Note: the PDK is modified. The flow below ran on ASAP7 with modified .lib files, in which the cells' delays, pin capacitances and power were randomly rescaled. The results are therefore not those of the original ASAP7. The other PDK files (.lef, .gds, wire RC) are unchanged.

$ cat src/rtl/ext_pipe.sv
// Registered immediate extender with a 2-entry result FIFO and valid/ready handshake on both sides.
// Reserved extension modes yield a zero result tagged bad_op and latch err_sticky.
module ext_pipe #(
  parameter int IMM_W  = 16,
  parameter int DATA_W = 32,
  parameter int SH_W   = 5,
  parameter int CNT_W  = 16
) (
  input  logic              clk,
  input  logic              reset,
  input  logic              in_valid,
  output logic              in_ready,
  input  logic [IMM_W-1:0]  imm,
  input  logic [2:0]        EOp,
  input  logic [SH_W-1:0]   shamt,
  output logic              out_valid,
  input  logic              out_ready,
  output logic [DATA_W-1:0] ext,
  output logic              bad_op,
  output logic              err_sticky,
  output logic [CNT_W-1:0]  done_cnt
);

  logic [DATA_W-1:0] mem_r [2];
  logic              bad_mem_r [2];
  logic              wr_ptr_r;
  logic              rd_ptr_r;
  logic [1:0]        count_r;
  logic              err_r;
  logic [CNT_W-1:0]  done_r;

  logic [DATA_W-1:0] sx_s;
  logic [DATA_W-1:0] zx_s;
  logic [DATA_W-1:0] res_s;
  logic              res_bad_s;
  logic              push_s;
  logic              pop_s;

  assign sx_s = {{(DATA_W-IMM_W){imm[IMM_W-1]}}, imm};
  assign zx_s = {{(DATA_W-IMM_W){1'b0}}, imm};

  // Extension result computed at the input; only the stored value is ever presented.
  always_comb begin
    res_s     = {DATA_W{1'b0}};
    res_bad_s = 1'b0;
    case (EOp)
      3'b000:  res_s = sx_s;
      3'b001:  res_s = zx_s;
      3'b010:  res_s = {imm, {(DATA_W-IMM_W){1'b0}}};
      3'b011:  res_s = sx_s << 2;
      3'b100:  res_s = sx_s << shamt;
      3'b101:  res_s = zx_s << shamt;
      default: begin
        res_s     = {DATA_W{1'b0}};
        res_bad_s = 1'b1;
      end
    endcase
  end

  // Handshake depends on stored occupancy only, so no in-to-out combinational path exists.
  assign in_ready   = (count_r != 2'd2);
  assign out_valid  = (count_r != 2'd0);
  assign push_s     = in_valid & in_ready;
  assign pop_s      = out_valid & out_ready;
  assign ext        = out_valid ? mem_r[rd_ptr_r] : {DATA_W{1'b0}};
  assign bad_op     = out_valid ? bad_mem_r[rd_ptr_r] : 1'b0;
  assign err_sticky = err_r;
  assign done_cnt   = done_r;

  // FIFO storage, pointers, occupancy, sticky error and transfer counter.
  always_ff @(posedge clk) begin
    if (!reset) begin
      mem_r[0]     <= {DATA_W{1'b0}};
      mem_r[1]     <= {DATA_W{1'b0}};
      bad_mem_r[0] <= 1'b0;
      bad_mem_r[1] <= 1'b0;
      wr_ptr_r     <= 1'b0;
      rd_ptr_r     <= 1'b0;
      count_r      <= 2'd0;
      err_r        <= 1'b0;
      done_r       <= {CNT_W{1'b0}};
    end else begin
      if (push_s) begin
        mem_r[wr_ptr_r]     <= res_s;
        bad_mem_r[wr_ptr_r] <= res_bad_s;
        wr_ptr_r            <= ~wr_ptr_r;
        if (res_bad_s) begin
          err_r <= 1'b1;
        end
      end
      if (pop_s) begin
        rd_ptr_r <= ~rd_ptr_r;
        done_r   <= done_r + {{(CNT_W-1){1'b0}}, 1'b1};
      end
      case ({push_s, pop_s})
        2'b10:   count_r <= count_r + 2'd1;
        2'b01:   count_r <= count_r - 2'd1;
        default: count_r <= count_r;
      endcase
    end
  end

endmodule

$ cat config.mk
export PLATFORM = asap7
export DESIGN_NAME = ext_pipe
export DESIGN_NICKNAME = d
export VERILOG_FILES = /design/src/rtl/ext_pipe.sv
export SDC_FILE = /design/constraint.sdc
export NUM_CORES = 1
export LEC_CHECK = 0
export BC_NLDM_LIB_FILES = /design/modified/asap7sc7p5t_AO_RVT_FF_nldm_211120.lib /design/modified/asap7sc7p5t_INVBUF_RVT_FF_nldm_220122.lib /design/modified/asap7sc7p5t_OA_RVT_FF_nldm_211120.lib /design/modified/asap7sc7p5t_SIMPLE_RVT_FF_nldm_211120.lib /design/modified/asap7sc7p5t_SEQ_RVT_FF_nldm_220123.lib
export BUFFER_PORTS_ARGS = -buffer_cell BUFx2_ASAP7_75t_R
export CAP_MARGIN = 20
export CORE_ASPECT_RATIO = 1.1
export CORE_MARGIN = 3
export CORE_UTILIZATION = 45
export CORNER = BC
export CTS_BUF_LIST = BUFx8_ASAP7_75t_R
export CTS_CLUSTER_SIZE = 25
export DETAILED_ROUTE_END_ITERATION = 16
export PLACE_DENSITY_LB_ADDON = 0.15
export SETUP_SLACK_MARGIN = 30.0
export SLEW_MARGIN = 20
export SYNTH_ARGS = -nofsm -noshare
export SYNTH_HDL_FRONTEND = slang
export SYNTH_SLANG_ARGS = --single-unit
$ cat constraint.sdc
# times in ps, capacitances in fF
create_clock -name clk -period 440 [get_ports clk]
set_input_delay 66 -clock clk [delete_from_list [all_inputs] [get_ports clk]]
set_output_delay 66 -clock clk [all_outputs]
set_load 5 [all_outputs]
$ cat asap7_excerpts/config.mk
# From asap7/config.mk (excerpt)
# A value set with ?= is a default, which the design's own settings replace.
export DONT_USE_CELLS          = *x1p*_ASAP7* *xp*_ASAP7*
export DONT_USE_CELLS          += SDF* ICG*
export IO_PLACER_H             ?= M4
export IO_PLACER_V             ?= M5
export MIN_ROUTING_LAYER       ?= M2
export MIN_CLK_ROUTING_LAYER   ?= M4
export MAX_ROUTING_LAYER       ?= M7
$ cat asap7_excerpts/tech.lef
# From asap7/lef/asap7_tech_1x_201209.lef (excerpt)
LAYER M1
  TYPE ROUTING ;
  DIRECTION VERTICAL ;
  PITCH 0.036 ;
  WIDTH 0.018 ;
END M1
LAYER M2
  TYPE ROUTING ;
  DIRECTION HORIZONTAL ;
  WIDTH 0.018 ;
  PITCH 0.045 0.036 ;
END M2
LAYER M3
  TYPE ROUTING ;
  DIRECTION VERTICAL ;
  PITCH 0.036 ;
  WIDTH 0.018 ;
END M3
LAYER M4
  TYPE ROUTING ;
  DIRECTION HORIZONTAL ;
  PITCH 0.048 ;
  WIDTH 0.024 ;
END M4
LAYER M5
  TYPE ROUTING ;
  DIRECTION VERTICAL ;
  PITCH 0.048 ;
  WIDTH 0.024 ;
END M5
LAYER M6
  TYPE ROUTING ;
  DIRECTION HORIZONTAL ;
  PITCH 0.064 ;
  WIDTH 0.032 ;
END M6
LAYER M7
  TYPE ROUTING ;
  DIRECTION VERTICAL ;
  PITCH 0.064 ;
  WIDTH 0.032 ;
  TYPE ROUTING ;
  DIRECTION VERTICAL ;
END M7
# From asap7/lef/asap7sc7p5t_28_R_1x_220121a.lef (excerpt)
SITE asap7sc7p5t
  CLASS CORE ;
  SIZE 0.054 BY 0.270 ;
END asap7sc7p5t
$ cat asap7_excerpts/setRC.tcl
# From asap7/setRC.tcl (excerpt)
# Resistance in kohm and capacitance in fF, per um of wire. Final timing uses extracted values instead.
set_layer_rc -layer M2 -resistance 4.62311E-02 -capacitance 1.84542E-01
set_layer_rc -layer M3 -resistance 3.63251E-02 -capacitance 1.53955E-01
set_layer_rc -layer M4 -resistance 2.03083E-02 -capacitance 1.89434E-01
set_layer_rc -layer M5 -resistance 1.93005E-02 -capacitance 1.71593E-01
set_layer_rc -layer M6 -resistance 1.18619E-02 -capacitance 1.76146E-01
set_layer_rc -layer M7 -resistance 1.25311E-02 -capacitance 1.47030E-01
set_wire_rc -signal -resistance 3.23151E-02 -capacitance 1.73323E-01
set_wire_rc -clock -resistance 5.13971E-02 -capacitance 1.44549E-01
$ cat asap7_excerpts/modified/cells.lib
/* Modified .lib (not the original ASAP7 values) */
/* An excerpt, not the whole library; the values are the modified ones that the flow read. It holds,
   for a selection of cell families, the type with the most instances after synthesis of the first
   run. Some cells of the worst setup path after synthesis of the first run are included. Delay
   tables are given for some arcs of that path, cut to the rows and columns near its slews and
   loads. Further tables are examples, with their first few index points only. All files have the
   units and conditions of the first. Other cells, attributes and tables are omitted. */
/* /design/modified/asap7sc7p5t_AO_RVT_FF_nldm_211120.lib (modified) */
library (asap7sc7p5t_AO_RVT_FF_nldm_211120) {
  delay_model : table_lookup;
  capacitive_load_unit (1,ff);
  leakage_power_unit : "1pW";
  time_unit : "1ps";
  voltage_unit : "1V";
  nom_voltage : 0.77;
  lu_table_template (delay_template_7x7_x1) {
    variable_1 : input_net_transition;
    variable_2 : total_output_net_capacitance;
  }
  cell (AO21x1_ASAP7_75t_R) {
    area : 0.08748;
    leakage_power () {
      value : 125.483;
    }
    pin (Y) {
      direction : output;
      function : "(A1 * A2) + (B)";
      timing () {
        related_pin : "A2";
        timing_sense : positive_unate;
        timing_type : combinational;
        cell_fall (delay_template_7x7_x1) {
          index_1 ("5, 10, 20, 40");
          index_2 ("0.72, 1.44, 2.88");
          values ( \
            "16.9006, 19.6139, 24.3316", \
            "18.6185, 21.3214, 26.0241", \
            "21.8636, 24.6044, 29.3472", \
            "26.4629, 29.2822, 34.073" \
          );
        }
      }
    }
    pin (A1) {
      direction : input;
      capacitance : 0.700609;
      rise_capacitance : 0.700609;
      fall_capacitance : 0.691105;
    }
    pin (A2) {
      direction : input;
      capacitance : 0.716615;
      rise_capacitance : 0.716615;
      fall_capacitance : 0.716421;
    }
    pin (B) {
      direction : input;
      capacitance : 0.716943;
      rise_capacitance : 0.708304;
      fall_capacitance : 0.716943;
    }
  }
}
/* /design/modified/asap7sc7p5t_INVBUF_RVT_FF_nldm_220122.lib (modified) */
library (asap7sc7p5t_INVBUF_RVT_FF_nldm_211120) {
  lu_table_template (delay_template_7x7_x1) {
    variable_1 : input_net_transition;
    variable_2 : total_output_net_capacitance;
  }
  cell (BUFx2_ASAP7_75t_R) {
    area : 0.0729;
    leakage_power () {
      value : 100.895;
    }
    pin (Y) {
      direction : output;
      function : "A";
    }
    pin (A) {
      direction : input;
      capacitance : 0.646287;
      rise_capacitance : 0.646287;
      fall_capacitance : 0.645911;
    }
  }
  cell (BUFx3_ASAP7_75t_R) {
    area : 0.08748;
    pin (Y) {
      direction : output;
      function : "A";
      timing () {
        related_pin : "A";
        timing_sense : positive_unate;
        timing_type : combinational;
        cell_fall (delay_template_7x7_x1) {
          index_1 ("5, 10");
          index_2 ("5.76, 11.52");
          values ( \
            "16.1721, 20.8738", \
            "17.7482, 22.4518" \
          );
        }
      }
    }
    pin (A) {
      direction : input;
      capacitance : 0.776735;
      rise_capacitance : 0.77657;
      fall_capacitance : 0.776735;
    }
  }
  cell (INVx1_ASAP7_75t_R) {
    area : 0.04374;
    leakage_power () {
      value : 47.9458;
    }
    pin (Y) {
      direction : output;
      function : "!A";
    }
    pin (A) {
      direction : input;
      capacitance : 0.546973;
      rise_capacitance : 0.546942;
      fall_capacitance : 0.546973;
    }
  }
  cell (INVx2_ASAP7_75t_R) {
    area : 0.05832;
    pin (Y) {
      direction : output;
      function : "!A";
      timing () {
        related_pin : "A";
        timing_sense : negative_unate;
        timing_type : combinational;
        cell_rise (delay_template_7x7_x1) {
          index_1 ("5, 10, 20");
          index_2 ("1.44, 2.88");
          values ( \
            "5.62483, 7.86039", \
            "7.21907, 9.80866", \
            "9.49779, 12.9523" \
          );
        }
      }
    }
    pin (A) {
      direction : input;
      capacitance : 1.05636;
      rise_capacitance : 1.05559;
      fall_capacitance : 1.05636;
    }
  }
}
/* /design/modified/asap7sc7p5t_OA_RVT_FF_nldm_211120.lib (modified) */
library (asap7sc7p5t_OA_RVT_FF_nldm_211120) {
  lu_table_template (delay_template_7x7_x1) {
    variable_1 : input_net_transition;
    variable_2 : total_output_net_capacitance;
  }
  power_lut_template (power_template_7x7_x1) {
    variable_1 : input_transition_time;
    variable_2 : total_output_net_capacitance;
  }
  cell (OA211x2_ASAP7_75t_R) {
    area : 0.11664;
    leakage_power () {
      value : 179.088;
    }
    pin (Y) {
      direction : output;
      function : "(A1 * B * C) + (A2 * B * C)";
      timing () {
        related_pin : "A1";
        timing_sense : positive_unate;
        timing_type : combinational;
        cell_rise (delay_template_7x7_x1) {
          index_1 ("5, 10, 20");
          index_2 ("1.44, 2.88, 5.76");
          values ( \
            "20.327, 23.3557, 28.358", \
            "21.8176, 24.7459, 29.7722", \
            "24.6877, 27.687, 32.6945" \
          );
        }
      }
      internal_power () {
        related_pin : "C";
        when : "(!A1 * A2 * B)";
        rise_power (power_template_7x7_x1) {
          index_1 ("5, 10");
          index_2 ("1.44, 2.88, 5.76");
          values ( \
            "0.191078, 0.196073, 0.203762", \
            "0.189306, 0.194132, 0.201887" \
          );
        }
      }
    }
    pin (A1) {
      direction : input;
      capacitance : 0.546578;
      rise_capacitance : 0.542005;
      fall_capacitance : 0.546578;
    }
    pin (A2) {
      direction : input;
      capacitance : 0.576123;
      rise_capacitance : 0.575768;
      fall_capacitance : 0.576123;
    }
    pin (B) {
      direction : input;
      capacitance : 0.441387;
      rise_capacitance : 0.441387;
      fall_capacitance : 0.434594;
    }
    pin (C) {
      direction : input;
      capacitance : 0.451734;
      rise_capacitance : 0.451734;
      fall_capacitance : 0.443533;
    }
  }
}
/* /design/modified/asap7sc7p5t_SIMPLE_RVT_FF_nldm_211120.lib (modified) */
library (asap7sc7p5t_SIMPLE_RVT_FF_nldm_250407) {
  lu_table_template (delay_template_7x7) {
    variable_1 : input_net_transition;
    variable_2 : total_output_net_capacitance;
  }
  power_lut_template (power_template_7x7) {
    variable_1 : input_transition_time;
    variable_2 : total_output_net_capacitance;
  }
  cell (AND3x1_ASAP7_75t_R) {
    area : 0.08748;
    cell_leakage_power : 56.7444;
    leakage_power () {
      value : 56.7444;
    }
    pin (Y) {
      direction : output;
      function : "(A * B * C)";
    }
    pin (A) {
      direction : input;
      capacitance : 0.601056;
      rise_capacitance : 0.600228;
      fall_capacitance : 0.601056;
    }
    pin (B) {
      direction : input;
      capacitance : 0.563451;
      rise_capacitance : 0.563451;
      fall_capacitance : 0.553174;
    }
    pin (C) {
      direction : input;
      capacitance : 0.593784;
      rise_capacitance : 0.593784;
      fall_capacitance : 0.5828;
    }
  }
  cell (AND3x2_ASAP7_75t_R) {
    area : 0.10206;
    pin (Y) {
      direction : output;
      function : "(A * B * C)";
      timing () {
        related_pin : "C";
        timing_sense : positive_unate;
        timing_type : combinational;
        cell_rise (delay_template_7x7) {
          index_1 ("10, 20, 40");
          index_2 ("2.88, 5.76");
          values ( \
            "23.7494, 28.4652", \
            "24.9901, 29.6979", \
            "26.9969, 31.7874" \
          );
        }
      }
    }
    pin (A) {
      direction : input;
      capacitance : 0.601796;
      rise_capacitance : 0.601004;
      fall_capacitance : 0.601796;
    }
    pin (B) {
      direction : input;
      capacitance : 0.563348;
      rise_capacitance : 0.563348;
      fall_capacitance : 0.553242;
    }
    pin (C) {
      direction : input;
      capacitance : 0.593877;
      rise_capacitance : 0.593877;
      fall_capacitance : 0.582982;
    }
  }
  cell (NAND2x1_ASAP7_75t_R) {
    area : 0.08748;
    cell_leakage_power : 101.502;
    leakage_power () {
      value : 101.502;
    }
    pin (Y) {
      direction : output;
      function : "(!A) + (!B)";
      timing () {
        related_pin : "A";
        timing_sense : negative_unate;
        timing_type : combinational;
        cell_rise (delay_template_7x7) {
          index_1 ("5, 10, 20");
          index_2 ("0.72, 1.44");
          values ( \
            "6.35905, 8.0009", \
            "7.70306, 9.35472", \
            "10.0813, 12.0465" \
          );
        }
      }
      internal_power () {
        related_pin : "B";
        rise_power (power_template_7x7) {
          index_1 ("5, 10, 20");
          index_2 ("0.72, 1.44, 2.88");
          values ( \
            "0.183884, 0.201045, 0.216747", \
            "0.167713, 0.182602, 0.19992", \
            "0.161996, 0.170903, 0.182853" \
          );
        }
      }
    }
    pin (A) {
      direction : input;
      capacitance : 0.895553;
      rise_capacitance : 0.895553;
      fall_capacitance : 0.867607;
    }
    pin (B) {
      direction : input;
      capacitance : 0.896856;
      rise_capacitance : 0.89552;
      fall_capacitance : 0.896856;
    }
  }
  cell (NOR2x1_ASAP7_75t_R) {
    area : 0.08748;
    cell_leakage_power : 37.6158;
    leakage_power () {
      value : 37.6158;
    }
    pin (Y) {
      direction : output;
      function : "(!A * !B)";
      timing () {
        related_pin : "B";
        timing_sense : negative_unate;
        timing_type : combinational;
        cell_fall (delay_template_7x7) {
          index_1 ("10, 20, 40");
          index_2 ("0.72, 1.44, 2.88");
          values ( \
            "7.5903, 9.70738, 13.4597", \
            "9.42701, 12.2264, 16.703", \
            "11.8943, 15.5331, 21.4079" \
          );
        }
      }
    }
    pin (A) {
      direction : input;
      capacitance : 0.99139;
      rise_capacitance : 0.958003;
      fall_capacitance : 0.99139;
    }
    pin (B) {
      direction : input;
      capacitance : 1.00481;
      rise_capacitance : 1.00481;
      fall_capacitance : 1.00303;
    }
  }
  cell (OR3x1_ASAP7_75t_R) {
    area : 0.08748;
    cell_leakage_power : 106.298;
    leakage_power () {
      value : 106.298;
    }
    pin (Y) {
      direction : output;
      function : "(A) + (B) + (C)";
      timing () {
        related_pin : "A";
        timing_sense : positive_unate;
        timing_type : combinational;
        cell_rise (delay_template_7x7) {
          index_1 ("5, 10, 20");
          index_2 ("0.72, 1.44, 2.88");
          values ( \
            "7.68886, 9.2909, 12.2937", \
            "8.77199, 10.3761, 13.3846", \
            "10.2515, 11.8786, 14.9284" \
          );
        }
      }
    }
    pin (A) {
      direction : input;
      capacitance : 0.634084;
      rise_capacitance : 0.634084;
      fall_capacitance : 0.632893;
    }
    pin (B) {
      direction : input;
      capacitance : 0.594791;
      rise_capacitance : 0.583416;
      fall_capacitance : 0.594791;
    }
    pin (C) {
      direction : input;
      capacitance : 0.62688;
      rise_capacitance : 0.614168;
      fall_capacitance : 0.62688;
    }
  }
  cell (XNOR2x2_ASAP7_75t_R) {
    area : 0.16038;
    cell_leakage_power : 194.5;
    leakage_power () {
      value : 194.5;
    }
    pin (Y) {
      direction : output;
      function : "(A * B) + (!A * !B)";
      timing () {
        related_pin : "A";
        timing_sense : non_unate;
        timing_type : combinational;
        cell_rise (delay_template_7x7) {
          index_1 ("5, 10, 20");
          index_2 ("1.44, 2.88, 5.76");
          values ( \
            "24.0529, 26.6831, 31.4053", \
            "25.3932, 28.0297, 32.747", \
            "27.739, 30.372, 35.1016" \
          );
        }
      }
    }
    pin (A) {
      direction : input;
      capacitance : 1.20129;
      rise_capacitance : 1.19417;
      fall_capacitance : 1.20129;
    }
    pin (B) {
      direction : input;
      capacitance : 1.12592;
      rise_capacitance : 1.12592;
      fall_capacitance : 1.01922;
    }
  }
}
/* /design/modified/asap7sc7p5t_SEQ_RVT_FF_nldm_220123.lib (modified) */
library (asap7sc7p5t_SEQ_RVT_FF_nldm_220123) {
  lu_table_template (delay_template_7x7) {
    variable_1 : input_net_transition;
    variable_2 : total_output_net_capacitance;
  }
  power_lut_template (passive_power_template_7x1) {
    variable_1 : input_transition_time;
  }
  cell (DFFHQNx1_ASAP7_75t_R) {
    area : 0.2916;
    leakage_power () {
      value : 248.652;
    }
    pin (QN) {
      direction : output;
      function : "IQN";
      timing () {
        related_pin : "CLK";
        timing_sense : non_unate;
        timing_type : rising_edge;
        cell_rise (delay_template_7x7) {
          index_1 ("5, 10");
          index_2 ("0.72, 1.44");
          values ( \
            "31.7296, 34.861", \
            "33.2081, 36.3021" \
          );
        }
      }
    }
    pin (CLK) {
      direction : input;
      capacitance : 0.52723;
      rise_capacitance : 0.522623;
      fall_capacitance : 0.52723;
      internal_power () {
        when : "(!D * !QN)";
        fall_power (passive_power_template_7x1) {
          index_1 ("5, 10");
          values ( \
            "0.554753, 0.550275" \
          );
        }
      }
    }
    pin (D) {
      direction : input;
      capacitance : 0.627563;
      rise_capacitance : 0.627563;
      fall_capacitance : 0.625449;
    }
    ff (IQN,IQNN) {
      clocked_on : "CLK";
      next_state : "!D";
    }
  }
}
Results with the modified .lib:
---- Word level (Yosys, flattened, before mapping) ----
Memories as Yosys holds them, arrays and structs flattened. A register that Yosys moved wholly into a read port is not among the register bits.
Cells that the tools add are included.
word-level totals
  register bits ........................... 21
  memory bits (writable) .................. 66
  input bits .............................. 28
  output and inout port bits .............. 52
  logic and storage cells ................. 51
  memories ................................ 2
cells by class
  $add $sub $neg .......................... 3
  equal/unequal tests ..................... 8
  shift-type cells ........................ 2
  multiplexer cells ....................... 19
  bitwise gates (word level) .............. 5
  reductions and logical operators ........ 7
memories
  name       depth  width  rd ports  clocked after memory_dff  write ports  line  text
  mem_r      2      32     1         1                         2            24    logic [DATA_W-1:0] mem_r [2];
  bad_mem_r  2      1      1         1                         2            25    logic bad_mem_r [2];
operator list
  cell                     number
  $pmux W32 S6             1
  $mux W32                 2
  $reduce_or A32 Y1        1
  $shl A16 B5 Y32          1
  $shl A32 B5 Y32          1
  $add A16 B1 Y16 const B  1
  $mux W1                  15
  $eq A3 B2 Y1 const B     2
  $eq A3 B3 Y1 const B     2
  $reduce_or A6 Y1         1
  $pmux W2 S2              1
  $reduce_bool A2 Y1       2
  $eq A3 B1 Y1 const B     1
  $logic_not A3 Y1         1
  $not A1 Y1               3
  $add A2 B1 Y2 const B    1
  $and A1 B1 Y1            2
  $eq A2 B1 Y1 const B     1
  $eq A2 B2 Y1 const B     1
  $ne A2 B2 Y1 const B     1
  $reduce_and A2 Y1        1
  $sub A2 B1 Y2 const B    1
  $reduce_or A1 Y1         1

---- Logic depth before layout (Yosys ltp) ----
Gate-level depths: netlist of the first run.
  depth after elaboration ................. 7
  mapped depth ............................ 9
  gate-level depth less buffers ........... 6

---- Worst setup path after synthesis of the first run ----
Ideal clock, no wire load.
  path kind ............................... input -> register
  from .................................... in EOp[2]
  to ...................................... mem mem_r[1][24]
  setup time .............................. 14.4 ps
  data arrival time ....................... 225.6 ps
  data required time ...................... 425.6 ps
  setup slack ............................. 200.0 ps
  stages on the path ...................... 9
  cell sequence ........................... BUFx3 INVx2 BUFx3 AND3x2 BUFx3 AO21x1 NOR2x1 AO21x1 NOR2x1
RTL lines
  what                line  text
  start: declaration  14    input logic [2:0] EOp,
  end: declaration    24

---- Final worst setup path of the first run ----
  from .................................... reg count_r[0]
  to ...................................... out ext[29]
on the way
  cells in the longest elaborated chain, start to end .. 2
RTL lines
  what                      line  text
  start: declaration        28    logic [1:0] count_r;
  start signal: assignment  96    2'b10: count_r <= count_r + 2'd1;
  start signal: assignment  97    2'b01: count_r <= count_r - 2'd1;
  start signal: assignment  98    default: count_r <= count_r;
  $reduce_bool A2 Y1        62    assign out_valid = (count_r != 2'd0);
  $mux W32                  65    assign ext = out_valid ? mem_r[rd_ptr_r] : {DATA_W{1'b0}};
  end: declaration          18    output logic [DATA_W-1:0] ext,
No other way between the ends.

---- The excerpt's cells in the synthesized netlist of the first run ----
cells by type
  cell              number  total area (sq um)
  INVx1             104     4.549
  DFFHQNx1          88      25.661
  NAND2x1           76      6.648
  OA211x2           65      7.582
  AO21x1            52      4.549
  BUFx2             49      3.572
  AND3x1            45      3.937
  OR3x1             44      3.849
  NOR2x1            15      1.312
  XNOR2x2           8       1.283
  BUFx3             8       0.700
  INVx2             4       0.233
  AND3x2            1       0.102
  other types (30)  239     29.335
  all cells         798     93.312

---- Worst setup path after synthesis of the first run, arc by arc ----
Ideal clock, no wire load.
launch
  path kind ............................... input -> register
  arrival at the input port ............... 66.0 ps
arcs
  cell    timing arc  edge in and out  input transition (ps)  fanout  load (fF)  cell delay (ps)
  BUFx3   A -> Y      fall -> fall     0.0                    10      7.59       16.1
  INVx2   A -> Y      fall -> rise     15.4                   3       1.96       9.5
  BUFx3   A -> Y      rise -> rise     11.3                   10      5.49       17.4
  AND3x2  C -> Y      rise -> rise     13.9                   5       4.16       26.3
  BUFx3   A -> Y      rise -> rise     18.1                   10      8.71       22.1
  AO21x1  A2 -> Y     rise -> rise     20.2                   3       2.56       26.8
  NOR2x1  B -> Y      rise -> fall     23.0                   2       1.28       12.1
  AO21x1  A2 -> Y     fall -> fall     15.3                   1       1.00       21.4
  NOR2x1  B -> Y      fall -> rise     11.2                   1       0.63       7.8
end of the path
  data arrival time ....................... 225.6 ps
  data required time ...................... 425.6 ps
  setup slack ............................. 200.0 ps

Results with the modified .lib:
==> out/qor.csv, run 1 <==
stage,metric,value,unit
run_status,status,completed,
detailed_routing,drt first-iter violations,218,
synthesis,"Seq/Total Area, Yosys",27.50,%
final_layout,fraction of layout cells with a size suffix above 1,35.64,%
worst_setup_path,max incr delay on CP,65,ps
synthesis,Syn Area/Cell,0.1169,um^2
floorplan,row count,55,
synthesis,main flop type after synthesis,DFFHQNx1,
cts,Clock Latency Late Sink,42,ps
sta,Final Hold Viols,0,
global_routing,GRT Max-Usage Layer,M2,
sta,slew margin rel.,40.06,%
global_routing,M3 Usage GRT,14.45,%
worst_setup_path,CP Class,flip-flop to output pin,
worst_setup_path,crit-path max FO,35,
synthesis,Yosys Warn Count,1,
detailed_routing,DR vias,7612,
worst_setup_path,reg-to-reg endpoint,mem_r[1][23],
sta,Worst Skew,3.437,ps
placement,Place WS,106.8,ps
global_routing,GR Util All Layers,6.950,%
sta,final setup violation count,0,
hold_path,HP Start,mem_r[0][12],
sta,fin crit period,336.2,ps
global_routing,vias in the first global route,6718,
synthesis,Unique masters post-synth,43,
detailed_routing,number of vias per cell,8.021,
sta,Final Max Slew Viols,0,
pwr,pwr/cell area,7418,nW/um^2
worst_setup_path,Crit-path slowest cell,OA211x2,
worst_setup_path,Worst R2R Start,count_r[0],
worst_setup_path,Top Family by Delay on Critical Path,buffers and inverters,
sta,RSZ-0062 raised after global routing,false,
detailed_routing,post-route ant nets,0,
synthesis,Synth top area share,27.50,%
cts,TritonCTS clock tree,done,
detailed_routing,drt drc,0,
sta,hold slack final,35.14,ps
worst_setup_path,setup slack on the worst flop-to-flop path,172,ps
sta,final worst slack,103.8,ps
floorplan,core area,202.9,um^2
pwr,VDD IR max,2.187,mV
floorplan,Die Span Y,21.10,um
cts,CTS resizes,0,
final_layout,number of diodes,0,
cts,H-tree Lvls,3,
cts,post-CTS setup buffer count,0,
sta,fin crit share,76.40,%
worst_setup_path,Required @ worst endpoint,374,ps
floorplan,I/O pin total,80,
worst_setup_path,crit path launch type,flip-flop,
synthesis,Post-synth ARST share,0,%
synthesis,most frequent cells after synthesis,"104 x INVx1, 88 x DFFHQNx1, 76 x NAND2x1",
worst_setup_path,worst endpoint data arrival time,270,ps
synthesis,Synth area leaders,"DFFHQNx1 28%, OA211x2 8.1%, NAND2x1 7.1%",
placement,DPL Wire Length,1917,um
floorplan,die width,19.73,um
global_routing,Global Route M4 Usage,2.538,%
synthesis,"Cell Area, Synth",93.31,um^2
global_routing,GRT M2 Usage,14.65,%
synthesis,Mapped Nets,826,
floorplan,initial core utilization,45.99,%
cts,Bufs on Longest Clock Path,2,
synthesis,top-count cell post-synth,INVx1,
cts,Sink Count,88,
detailed_routing,DR pass1 iterations,5,
hold_path,hold depth,1,
floorplan,Die Area,416.3,um^2
job,max_cap viols,0,
cts,clk slew on worst S/H paths,14,ps
worst_setup_path,Critical Path End Type,output pin,
placement,IO buf count,79,
hold_path,Hold Path Sink,mem_r[0][12],
sta,Worst Tran Pin Value,191.8,ps
worst_setup_path,critical-path cell list,"AND2x2, INVx1, OA211x2, BUFx2",
global_routing,pin count of the biggest net entering global routing,67,
hold_path,hold crit path type,flip-flop to flip-flop,
synthesis,Seq cells post-synth,88,
cts,Post-CTS Hold Buffers,0,
worst_setup_path,"Buf+Inv Stages, Crit Path",2,
detailed_routing,DR WL/cell,2.642,um
pwr,Pleak,90.94,nW
synthesis,Synth Instances,798,
cts,root buf cell,BUFx8,
final_layout,Final #Nets,862,
final_layout,area grow syn2layout,7.468,%
sta,fmax,2.975,GHz
cts,CTS Buf Count,9,
synthesis,post-synth top area cell,DFFHQNx1,
sta,setup TNS,0,ps
global_routing,first-pass GRT wire length,3740,um
worst_setup_path,worst reg2reg path depth,6,
placement,gpl congestion,0.6122,
global_routing,total grt overflow,0,
detailed_routing,final WL,2507,um
report_power, final:
part / switching [W] / internal, W
combinational: 0.000185 / 0.0000984
clock: 0.000112 / 0.0000912
sequential: 0.00000998 / 0.000247
through the flow:
step / total power (W) / area, um^2 / utilization [%] / std cells
global placement: 0.0005464 / 98.15 / 48.38 / 933
floorplan: 0.0004951 / 93.31 / - / 798
global route: 0.0007694 / 100.3 / 49.43 / 949
CTS: 0.0007472 / 100.3 / 49.43 / 949
finish: 0.0007439 / 100.3 / 49.43 / 949
detailed placement: 0.0005488 / 98.15 / 48.38 / 933
how the worst max path moves through the flow:
stage	cells past startpoint	slack, ps	from	endpoint
floorplan	9	200	EOp[2]	mem_r[1][24]
CTS	4	97	count_r[0]	ext[31]
global placement	7	111	shamt[0]	mem_r[0][21]
global route	4	88	count_r[0]	ext[31]
finish	4	104	count_r[0]	ext[29]
detailed placement	7	107	shamt[0]	mem_r[0][21]
sequential cells by signal, summed over array words and instances (netlist names), named ones only:
signal	cells
mem_r	64
done_cnt	16
err_sticky	1
rd_ptr_r	1
bad_mem_r	2
wr_ptr_r	1
count_r	2
area by class of cell:
cell class | instances | area, um^2
clock inverter | 7 | 0.5540
tap | 110 | 3.208
clock buffer | 9 | 1.575
inverter | 109 | 4.855
sequential | 88 | 25.66
timing repair buffer | 84 | 6.197
multi-input combinational | 542 | 58.23
fill | 1095 | 102.6
cell families after synthesis:
| logic type | after synthesis | share of synthesized area (%) |
|---|---|---|
| AO/OA/AOI/OAI | 286 | 37.39 |
| XOR/XNOR | 9 | 1.547 |
| buffers and inverters | 168 | 10.09 |
| flip-flops | 88 | 27.50 |
| AND/OR/NAND/NOR | 247 | 23.47 |
layer usage:
| metal | wire, um | up-vias |
|---|---|---|
| M1 | - | 2907 |
| M5 | 85 | 0 |
| M4 | 284 | 73 |
| M7 | 0 | - |
| M6 | 0 | 0 |
| M3 | 1249 | 484 |
| M2 | 888 | 4148 |
placed cells by master, fill, tap and decap left out, drive strengths merged, types with 2 or more instances in the layout:
| master | instances |
|---|---|
| DFFHQN | 88 |
| AOI221 | 2 |
| AO221 | 12 |
| AO21 | 56 |
| AOI21 | 14 |
| AO222 | 10 |
| OR2 | 15 |
| OA31 | 4 |
| AND2 | 41 |
| INV | 116 |
| OA221 | 2 |
| OA211 | 65 |
| NAND2 | 76 |
| OAI22 | 7 |
| OA33 | 2 |
| OA22 | 3 |
| AO31 | 2 |
| BUF | 93 |
| AO211 | 2 |
| AO22 | 20 |
| XNOR2 | 8 |
| OAI21 | 25 |
| AOI22 | 8 |
| NOR2 | 15 |
| OR4 | 5 |
| AO32 | 11 |
| AOI211 | 7 |
| OR3 | 44 |
| OA21 | 33 |
| AND3 | 46 |
| AND4 | 2 |
Power figures use the tool's default switching activity.
==> run 2, diff against run 1 <==
--- a/config.mk
+++ b/config.mk
@@ -5,6 +5,7 @@
 export SDC_FILE = /design/constraint.sdc
 export NUM_CORES = 1
 export LEC_CHECK = 0
+export ABC_AREA = 1
 export BC_NLDM_LIB_FILES = /design/modified/asap7sc7p5t_AO_RVT_FF_nldm_211120.lib /design/modified/asap7sc7p5t_INVBUF_RVT_FF_nldm_220122.lib /design/modified/asap7sc7p5t_OA_RVT_FF_nldm_211120.lib /design/modified/asap7sc7p5t_SIMPLE_RVT_FF_nldm_211120.lib /design/modified/asap7sc7p5t_SEQ_RVT_FF_nldm_220123.lib
 export BUFFER_PORTS_ARGS = -buffer_cell BUFx2_ASAP7_75t_R
 export CAP_MARGIN = 20
==> constraint.sdc (replaced) <==
# times in ps, capacitances in fF
create_clock -name clk -period 310 [get_ports clk]
set_input_delay 46.5 -clock clk [delete_from_list [all_inputs] [get_ports clk]]
set_output_delay 46.5 -clock clk [all_outputs]
set_load 5 [all_outputs]
Results with the modified .lib:
==> run 2 against run 1 <==
Compared with the run above: worst hold slack worse by 3.3 ps; flip-flop and latch count unchanged; sequential share of layout area shrank 3.1 points; largest power group unchanged; sequential power increased by 42%; critical endpoint is now ext[28]; power rose by 43%; synthesized cell count grew 13%.
==> out/qor.csv, run 2 <==
stage,metric,value,unit,change
floorplan,initial core utilization,46.29,%,+0.30 points
sta,Worst Tran Pin Value,123.7,ps,-68.11 ps
global_routing,total grt overflow,0,,unchanged
detailed_routing,DR pass1 iterations,4,,-1
worst_setup_path,crit path launch type,flip-flop,,
hold_path,hold depth,3,,+2
detailed_routing,drt first-iter violations,133,,-39%
pwr,VDD IR max,3.451,mV,+58%
final_layout,register with the most flip-flops,mem_r,,
cts,Bufs on Longest Clock Path,2,,unchanged
synthesis,post-synth top area cell,DFFHQNx1,,
worst_setup_path,critical-path cell list,"BUFx6f, OA211x2, BUFx2",,
worst_setup_path,worst endpoint data arrival time,217,ps,-53 ps
floorplan,I/O pin total,80,,unchanged
detailed_routing,final WL,2303,um,-8.1%
cts,root buf cell,BUFx8,,
cts,TritonCTS clock tree,done,,
final_layout,area grow syn2layout,8.557,%,
run_status,status,completed,,
hold_path,Hold Path Sink,bad_mem_r[0],,
placement,"Cell Area, Placed",111.4,um^2,+13%
cts,CTS resizes,0,,unchanged
worst_setup_path,max incr delay on CP,62,ps,-3 ps
pwr,Power Total,0.001063,W,+43%
synthesis,Mapped Nets,931,,+13%
sta,Final Hold Viols,0,,unchanged
worst_setup_path,Worst R2R Start,count_r[0],,
synthesis,Syn Area/Cell,0.1166,um^2,-0.28%
detailed_routing,DR WL/cell,2.132,um,-19%
worst_setup_path,crit-path max FO,41,,+17%
final_layout,max FFs per register,64,,unchanged
synthesis,main flop type after synthesis,DFFHQNx1,,
synthesis,Synth area leaders,"DFFHQNx1 24%, NAND2x1 24%, NAND3x1 16%",,
pwr,pwr/cell area,9302,nW/um^2,+25%
detailed_routing,DR vias,7180,,-5.7%
synthesis,Unique masters post-synth,36,,-16%
cts,Clock Latency Late Sink,43,ps,about the same
floorplan,row count,58,,+5.5%
sta,Worst Skew,3.346,ps,-0.09106 ps
floorplan,core area,227.5,um^2,+12%
synthesis,Synth Instances,903,,+13%
floorplan,Die Span Y,22.04,um,+4.5%
sta,slew margin rel.,61.34,%,+21 points
cts,CTS Buf Count,9,,unchanged
floorplan,die width,20.58,um,+4.3%
cts,H-tree Lvls,3,,unchanged
detailed_routing,drt drc,0,,unchanged
worst_setup_path,setup slack on the worst flop-to-flop path,93,ps,-79 ps
placement,gpl congestion,0.5807,,-5.1%
synthesis,Post-synth ARST share,0,%,unchanged
worst_setup_path,worst reg2reg path depth,5,,-1
worst_setup_path,CP Class,flip-flop to output pin,,
detailed_routing,number of vias per cell,6.648,,-17%
global_routing,vias in the first global route,6452,,-4.0%
sta,setup TNS,0,ps,unchanged
worst_setup_path,Top Family by Delay on Critical Path,flip-flops,,
synthesis,most frequent cells after synthesis,"293 x NAND2x1, 107 x INVx1, 103 x NAND3x1",,
worst_setup_path,Crit-path slowest cell,DFFHQNx1,,
final_layout,number of diodes,0,,unchanged
worst_setup_path,Required @ worst endpoint,264,ps,-110 ps
global_routing,pin count of the biggest net entering global routing,42,,-37%
sta,hold slack final,31.88,ps,-3.259 ps
hold_path,HP Start,EOp[2],,
worst_setup_path,Critical Path End Type,output pin,,
synthesis,Synth top area share,24.37,%,-3.1 points
sta,fmax,3.794,GHz,
final_layout,fraction of layout cells with a size suffix above 1,25.10,%,-11 points
worst_setup_path,reg-to-reg endpoint,done_cnt[1],,
detailed_routing,post-route ant nets,0,,unchanged
sta,final setup violation count,0,,unchanged
worst_setup_path,"Buf+Inv Stages, Crit Path",2,,unchanged
sta,RSZ-0062 raised after global routing,false,,
cts,clk slew on worst S/H paths,15,ps,about the same
sta,fin crit share,85.02,%,
job,max_cap viols,0,,unchanged
cts,post-CTS setup buffer count,0,,unchanged
final_layout,FILL cells,1309,,+20%
global_routing,first-pass GRT wire length,3520,um,-5.9%
sta,fin crit period,263.6,ps,
cts,Post-CTS Hold Buffers,0,,unchanged
sta,Final Max Slew Viols,0,,unchanged
final_layout,post-route cell area,114.3,um^2,+14%
synthesis,Yosys Warn Count,1,,unchanged
global_routing,GR Util All Layers,6.044,%,-0.91 points
final_layout,"commonest non-fill, non-tap cell in the layout",NAND2x1,,
floorplan,Die Area,453.7,um^2,+9.0%
placement,IO buf count,79,,unchanged
placement,Place WS,78.93,ps,-27.83 ps
synthesis,top-count cell post-synth,NAND2x1,,
final_layout,Final #Nets,987,,+15%
pwr,Pleak,107.4,nW,+18%
final_layout,most frequent cells in the layout,"293 x NAND2x1, 107 x INVx1, 103 x NAND3x1",,
placement,DPL Wire Length,1822,um,-5.0%
synthesis,"Cell Area, Synth",105.3,um^2,+13%
sta,final worst slack,46.45,ps,-57.40 ps
synthesis,"Seq/Total Area, Yosys",24.37,%,-3.1 points
synthesis,Seq cells post-synth,88,,unchanged
cts,Sink Count,88,,unchanged
hold_path,hold crit path type,input pin to flip-flop,,
[run 2: cell count changes in the layout (fill, tap and decap cells not counted), moves of 16 or more]
cell | previous run | this run
AND2x2 | 41 | 12
NAND2x2 | 0 | 26
AO21x1 | 52 | 21
NAND3x1 | 1 | 103
OR2x2 | 15 | 31
AND3x1 | 45 | 9
OA21x2 | 33 | 3
OAI21x1 | 25 | 42
NAND2x1 | 76 | 293
OA211x2 | 65 | 33
OR3x1 | 44 | 2
[run 2: worst max-delay path by stage]
stage                    to  depth (start not counted)
2_1_floorplan  done_cnt[10]                          8
4_1_cts             ext[30]                          4
5_1_grt             ext[28]                          3
6_report            ext[28]                          3
3_3_place_gp    mem_r[0][3]                          7
3_5_place_dp    mem_r[0][3]                          7
[run 2: area by class of cell]
cell class	count	area [um^2]	share of cell area (%)
clock inverter	7	1.341	1.173
inverter	129	6.138	5.370
multi-input combinational	637	69.08	60.43
clock buffer	9	1.575	1.378
sequential	88	25.66	22.45
timing repair buffer	94	7.130	6.237
tap	116	3.383	2.959
[run 2: metrics by stage]
| stage | utilization (%) | std cells |
|---|---|---|
| final | 50.25 | 1080 |
| after CTS | 50.25 | 1080 |
| after floorplan | - | 903 |
| after global placement | 48.97 | 1064 |
| after global routing | 50.25 | 1080 |
| after detailed placement | 48.97 | 1064 |
[run 2: layer usage]
layer | part of all wire [%] | routed length (um) | GRT usage [%]
M4 | 10 | 237 | 2.808
M5 | 3.6 | 84 | 1.673
M3 | 46 | 1069 | 11.66
M2 | 40 | 911 | 13.26
M7 | 0 | 0 | 0
M6 | 0 | 0 | 0
[run 2: kinds of logic after synthesis]
kind of cell,after synthesis,share of synthesized area (%)
compound gates,129,14.29
xor+xnor,4,0.6092
buf+inv,178,10.02
flops,88,24.37
simple gates,504,50.71
[run 2: tightest hold or removal path, stage by stage]
cell     delay, ps
BUFx2           18
NAND2x1         12
OAI22x1          8
[run 2: report_power, final]
group          internal, W  switching (W)  total (W)
combinational     0.000115       0.000265   0.000380
sequential        0.000350      0.0000168   0.000366
clock             0.000135       0.000181   0.000317
total             0.000600       0.000463    0.00106
==> run 3, diff against run 2 <==
--- a/config.mk
+++ b/config.mk
@@ -5,7 +5,6 @@
 export SDC_FILE = /design/constraint.sdc
 export NUM_CORES = 1
 export LEC_CHECK = 0
-export ABC_AREA = 1
 export BC_NLDM_LIB_FILES = /design/modified/asap7sc7p5t_AO_RVT_FF_nldm_211120.lib /design/modified/asap7sc7p5t_INVBUF_RVT_FF_nldm_220122.lib /design/modified/asap7sc7p5t_OA_RVT_FF_nldm_211120.lib /design/modified/asap7sc7p5t_SIMPLE_RVT_FF_nldm_211120.lib /design/modified/asap7sc7p5t_SEQ_RVT_FF_nldm_220123.lib
 export BUFFER_PORTS_ARGS = -buffer_cell BUFx2_ASAP7_75t_R
 export CAP_MARGIN = 20
Results with the modified .lib:
==> run 3 against run 2 <==
Compared with the run above: clock power shrank 7.9%; via count increased by 7.7%; die area down 8.2%; flip-flop and latch count unchanged; power rose by 0.36%; largest power group unchanged.
==> out/qor.csv, run 3 (same netlist as run 1, synthesis figures left out) <==
stage,metric,value,unit,change
run_status,status,completed,,
floorplan,I/O pin total,80,,unchanged
global_routing,vias in the first global route,6961,,+7.9%
worst_setup_path,Required @ worst endpoint,264,ps,about the same
cts,H-tree Lvls,3,,unchanged
cts,TritonCTS clock tree,done,,
sta,final setup violation count,0,,unchanged
detailed_routing,drt drc,0,,unchanged
floorplan,Die Span Y,21.10,um,-4.3%
floorplan,initial core utilization,45.99,%,-0.30 points
detailed_routing,WL M4,314,um,+32%
cts,Post-CTS Hold Buffers,0,,unchanged
detailed_routing,M3 Wirelength,1233,um,+15%
hold_path,hold depth,2,,-1
final_layout,number of diodes,0,,unchanged
placement,DPL Wire Length,1933,um,+6.1%
final_layout,post-route cell area,101.5,um^2,-11%
global_routing,GR Util All Layers,7.061,%,+1.0 points
sta,fmax,3.758,GHz,-0.96%
detailed_routing,post-route ant nets,0,,unchanged
hold_path,Hold Path Sink,done_cnt[6],,
cts,Bufs on Longest Clock Path,2,,unchanged
sta,fin crit share,85.84,%,+0.83 points
detailed_routing,number of vias per cell,8.046,,+21%
sta,slew margin rel.,50.71,%,-11 points
final_layout,area grow syn2layout,8.797,%,
worst_setup_path,reg-to-reg endpoint,mem_r[0][19],,
final_layout,"commonest non-fill, non-tap cell in the layout",INVx1,,
sta,Worst Tran Pin Value,157.7,ps,+34.04 ps
hold_path,hold crit path type,input pin to flip-flop,,
final_layout,max FFs per register,64,,unchanged
detailed_routing,DR vias,7732,,+7.7%
global_routing,first-pass GRT wire length,3821,um,+8.6%
cts,Sink Count,88,,unchanged
detailed_routing,DR WL/cell,2.634,um,+24%
worst_setup_path,crit-path max FO,66,,+61%
worst_setup_path,worst endpoint data arrival time,220,ps,+3 ps
floorplan,die width,19.73,um,-4.2%
detailed_routing,drt first-iter violations,235,,+77%
detailed_routing,Top Metal Used,M5,,
cts,CTS Buf Count,9,,unchanged
worst_setup_path,crit path launch type,flip-flop,,
sta,Final Max Slew Viols,0,,unchanged
worst_setup_path,Critical Path End Type,output pin,,
pwr,VDD IR max,4.284,mV,+24%
pwr,pwr/cell area,10510,nW/um^2,+13%
sta,Worst Skew,2.308,ps,-1.038 ps
cts,Clock Latency Late Sink,41,ps,-2 ps
detailed_routing,final WL,2531,um,+9.9%
worst_setup_path,setup slack on the worst flop-to-flop path,71,ps,-22 ps
final_layout,most frequent cells in the layout,"105 x INVx1, 88 x DFFHQNx1, 79 x BUFx2",,
sta,fin crit period,266.1,ps,+2.562 ps
floorplan,Die Area,416.3,um^2,-8.2%
worst_setup_path,worst reg2reg path depth,5,,unchanged
sta,Final Hold Viols,0,,unchanged
floorplan,row count,55,,-5.2%
cts,post-CTS setup buffer count,0,,unchanged
pwr,Pleak,92.36,nW,-14%
hold_path,HP Start,reset,,
final_layout,register with the most flip-flops,mem_r,,
placement,"Cell Area, Placed",99.38,um^2,-11%
job,max_cap viols,0,,unchanged
final_layout,fraction of layout cells with a size suffix above 1,36.66,%,+12 points
pwr,Power Total,0.001067,W,+0.36%
worst_setup_path,CP Class,flip-flop to output pin,,
worst_setup_path,Worst R2R Start,count_r[0],,
sta,setup TNS,0,ps,unchanged
cts,root buf cell,BUFx8,,
sta,RSZ-0062 raised after global routing,false,,
global_routing,pin count of the biggest net entering global routing,67,,+60%
detailed_routing,WL M2,889,um,-2.4%
placement,gpl congestion,0.6220,,+7.1%
floorplan,core area,202.9,um^2,-11%
cts,clk slew on worst S/H paths,15,ps,about the same
final_layout,Final #Nets,874,,-11%
global_routing,total grt overflow,0,,unchanged
detailed_routing,DR pass1 iterations,4,,unchanged
placement,IO buf count,79,,unchanged
==> run 3: cell count changes in the layout (fill, tap and decap cells not counted), moves of 17 or more <==
cell     delta
AND2x2     +29
AND3x1     +36
AO21x1     +31
NAND2x1   -217
NAND2x2    -26
NAND3x1   -102
OA211x2    +32
OA21x2     +30
OAI21x1    -17
OR3x1      +42
==> run 3: power by group <==
group          internal [W]  leakage (nW)  switching [W]
Clock              0.000130          2.16       0.000162
Sequential         0.000351          23.9      0.0000139
Combinational      0.000146          66.3       0.000265
Total              0.000626          92.4       0.000441
==> run 3: worst max-delay path: stages (launching register included) <==
cell,delay (ps)
DFFHQNx1,33
BUFx3,41
OA211x2,52
BUFx2,21
==> run 3: final cells by class <==
class / instances / area (um^2)
Fill cell: 1117 / 101.4
Multi-Input combinational cell: 542 / 58.23
Sequential cell: 88 / 25.66
Timing Repair Buffer: 96 / 7.421
Inverter: 109 / 4.870
Tap cell: 110 / 3.208
Clock buffer: 9 / 1.575
Clock inverter: 7 / 0.5540
==> run 3: repair_timing <==
action | CTS | global route
gates resized for setup | 0 | 1
endpoints found under the setup margin | 0 | 16
hold endpoints to repair | 0 | 0
==> run 3: worst max path at each step <==
stage,startpoint,end,slack (ps),depth (start not counted)
6_report,flip-flop,ext[30],44,3
5_1_grt,flip-flop,ext[16],41,3
4_1_cts,count_r[0],ext[20],38,5
3_5_place_dp,EOp[1],mem_r[1][18],47,7
3_3_place_gp,EOp[1],mem_r[1][18],50,7
2_1_floorplan,EOp[2],mem_r[1][24],89,9
==> run 3: metrics by stage <==
stage	std cells	setup WS (ps)	hold slack, ps	utilization [%]
2_1_floorplan	798	89.45	33.88	-
3_3_place_gp	945	49.53	34.74	48.98
3_5_place_dp	945	47.34	35.03	48.98
4_1_cts	961	37.81	25.94	50.03
5_1_grt	961	41.06	25.83	50.04
6_report	961	43.88	27.39	50.04
==> run 3: metal layers <==
| layer | global-route usage (%) | up-vias |
|---|---|---|
| M7 | 0 | - |
| M6 | 0 | 0 |
| M5 | 1.999 | 0 |
| M4 | 2.454 | 78 |
| M3 | 14.50 | 522 |
| M2 | 15.19 | 4201 |
| M1 | - | 2931 |
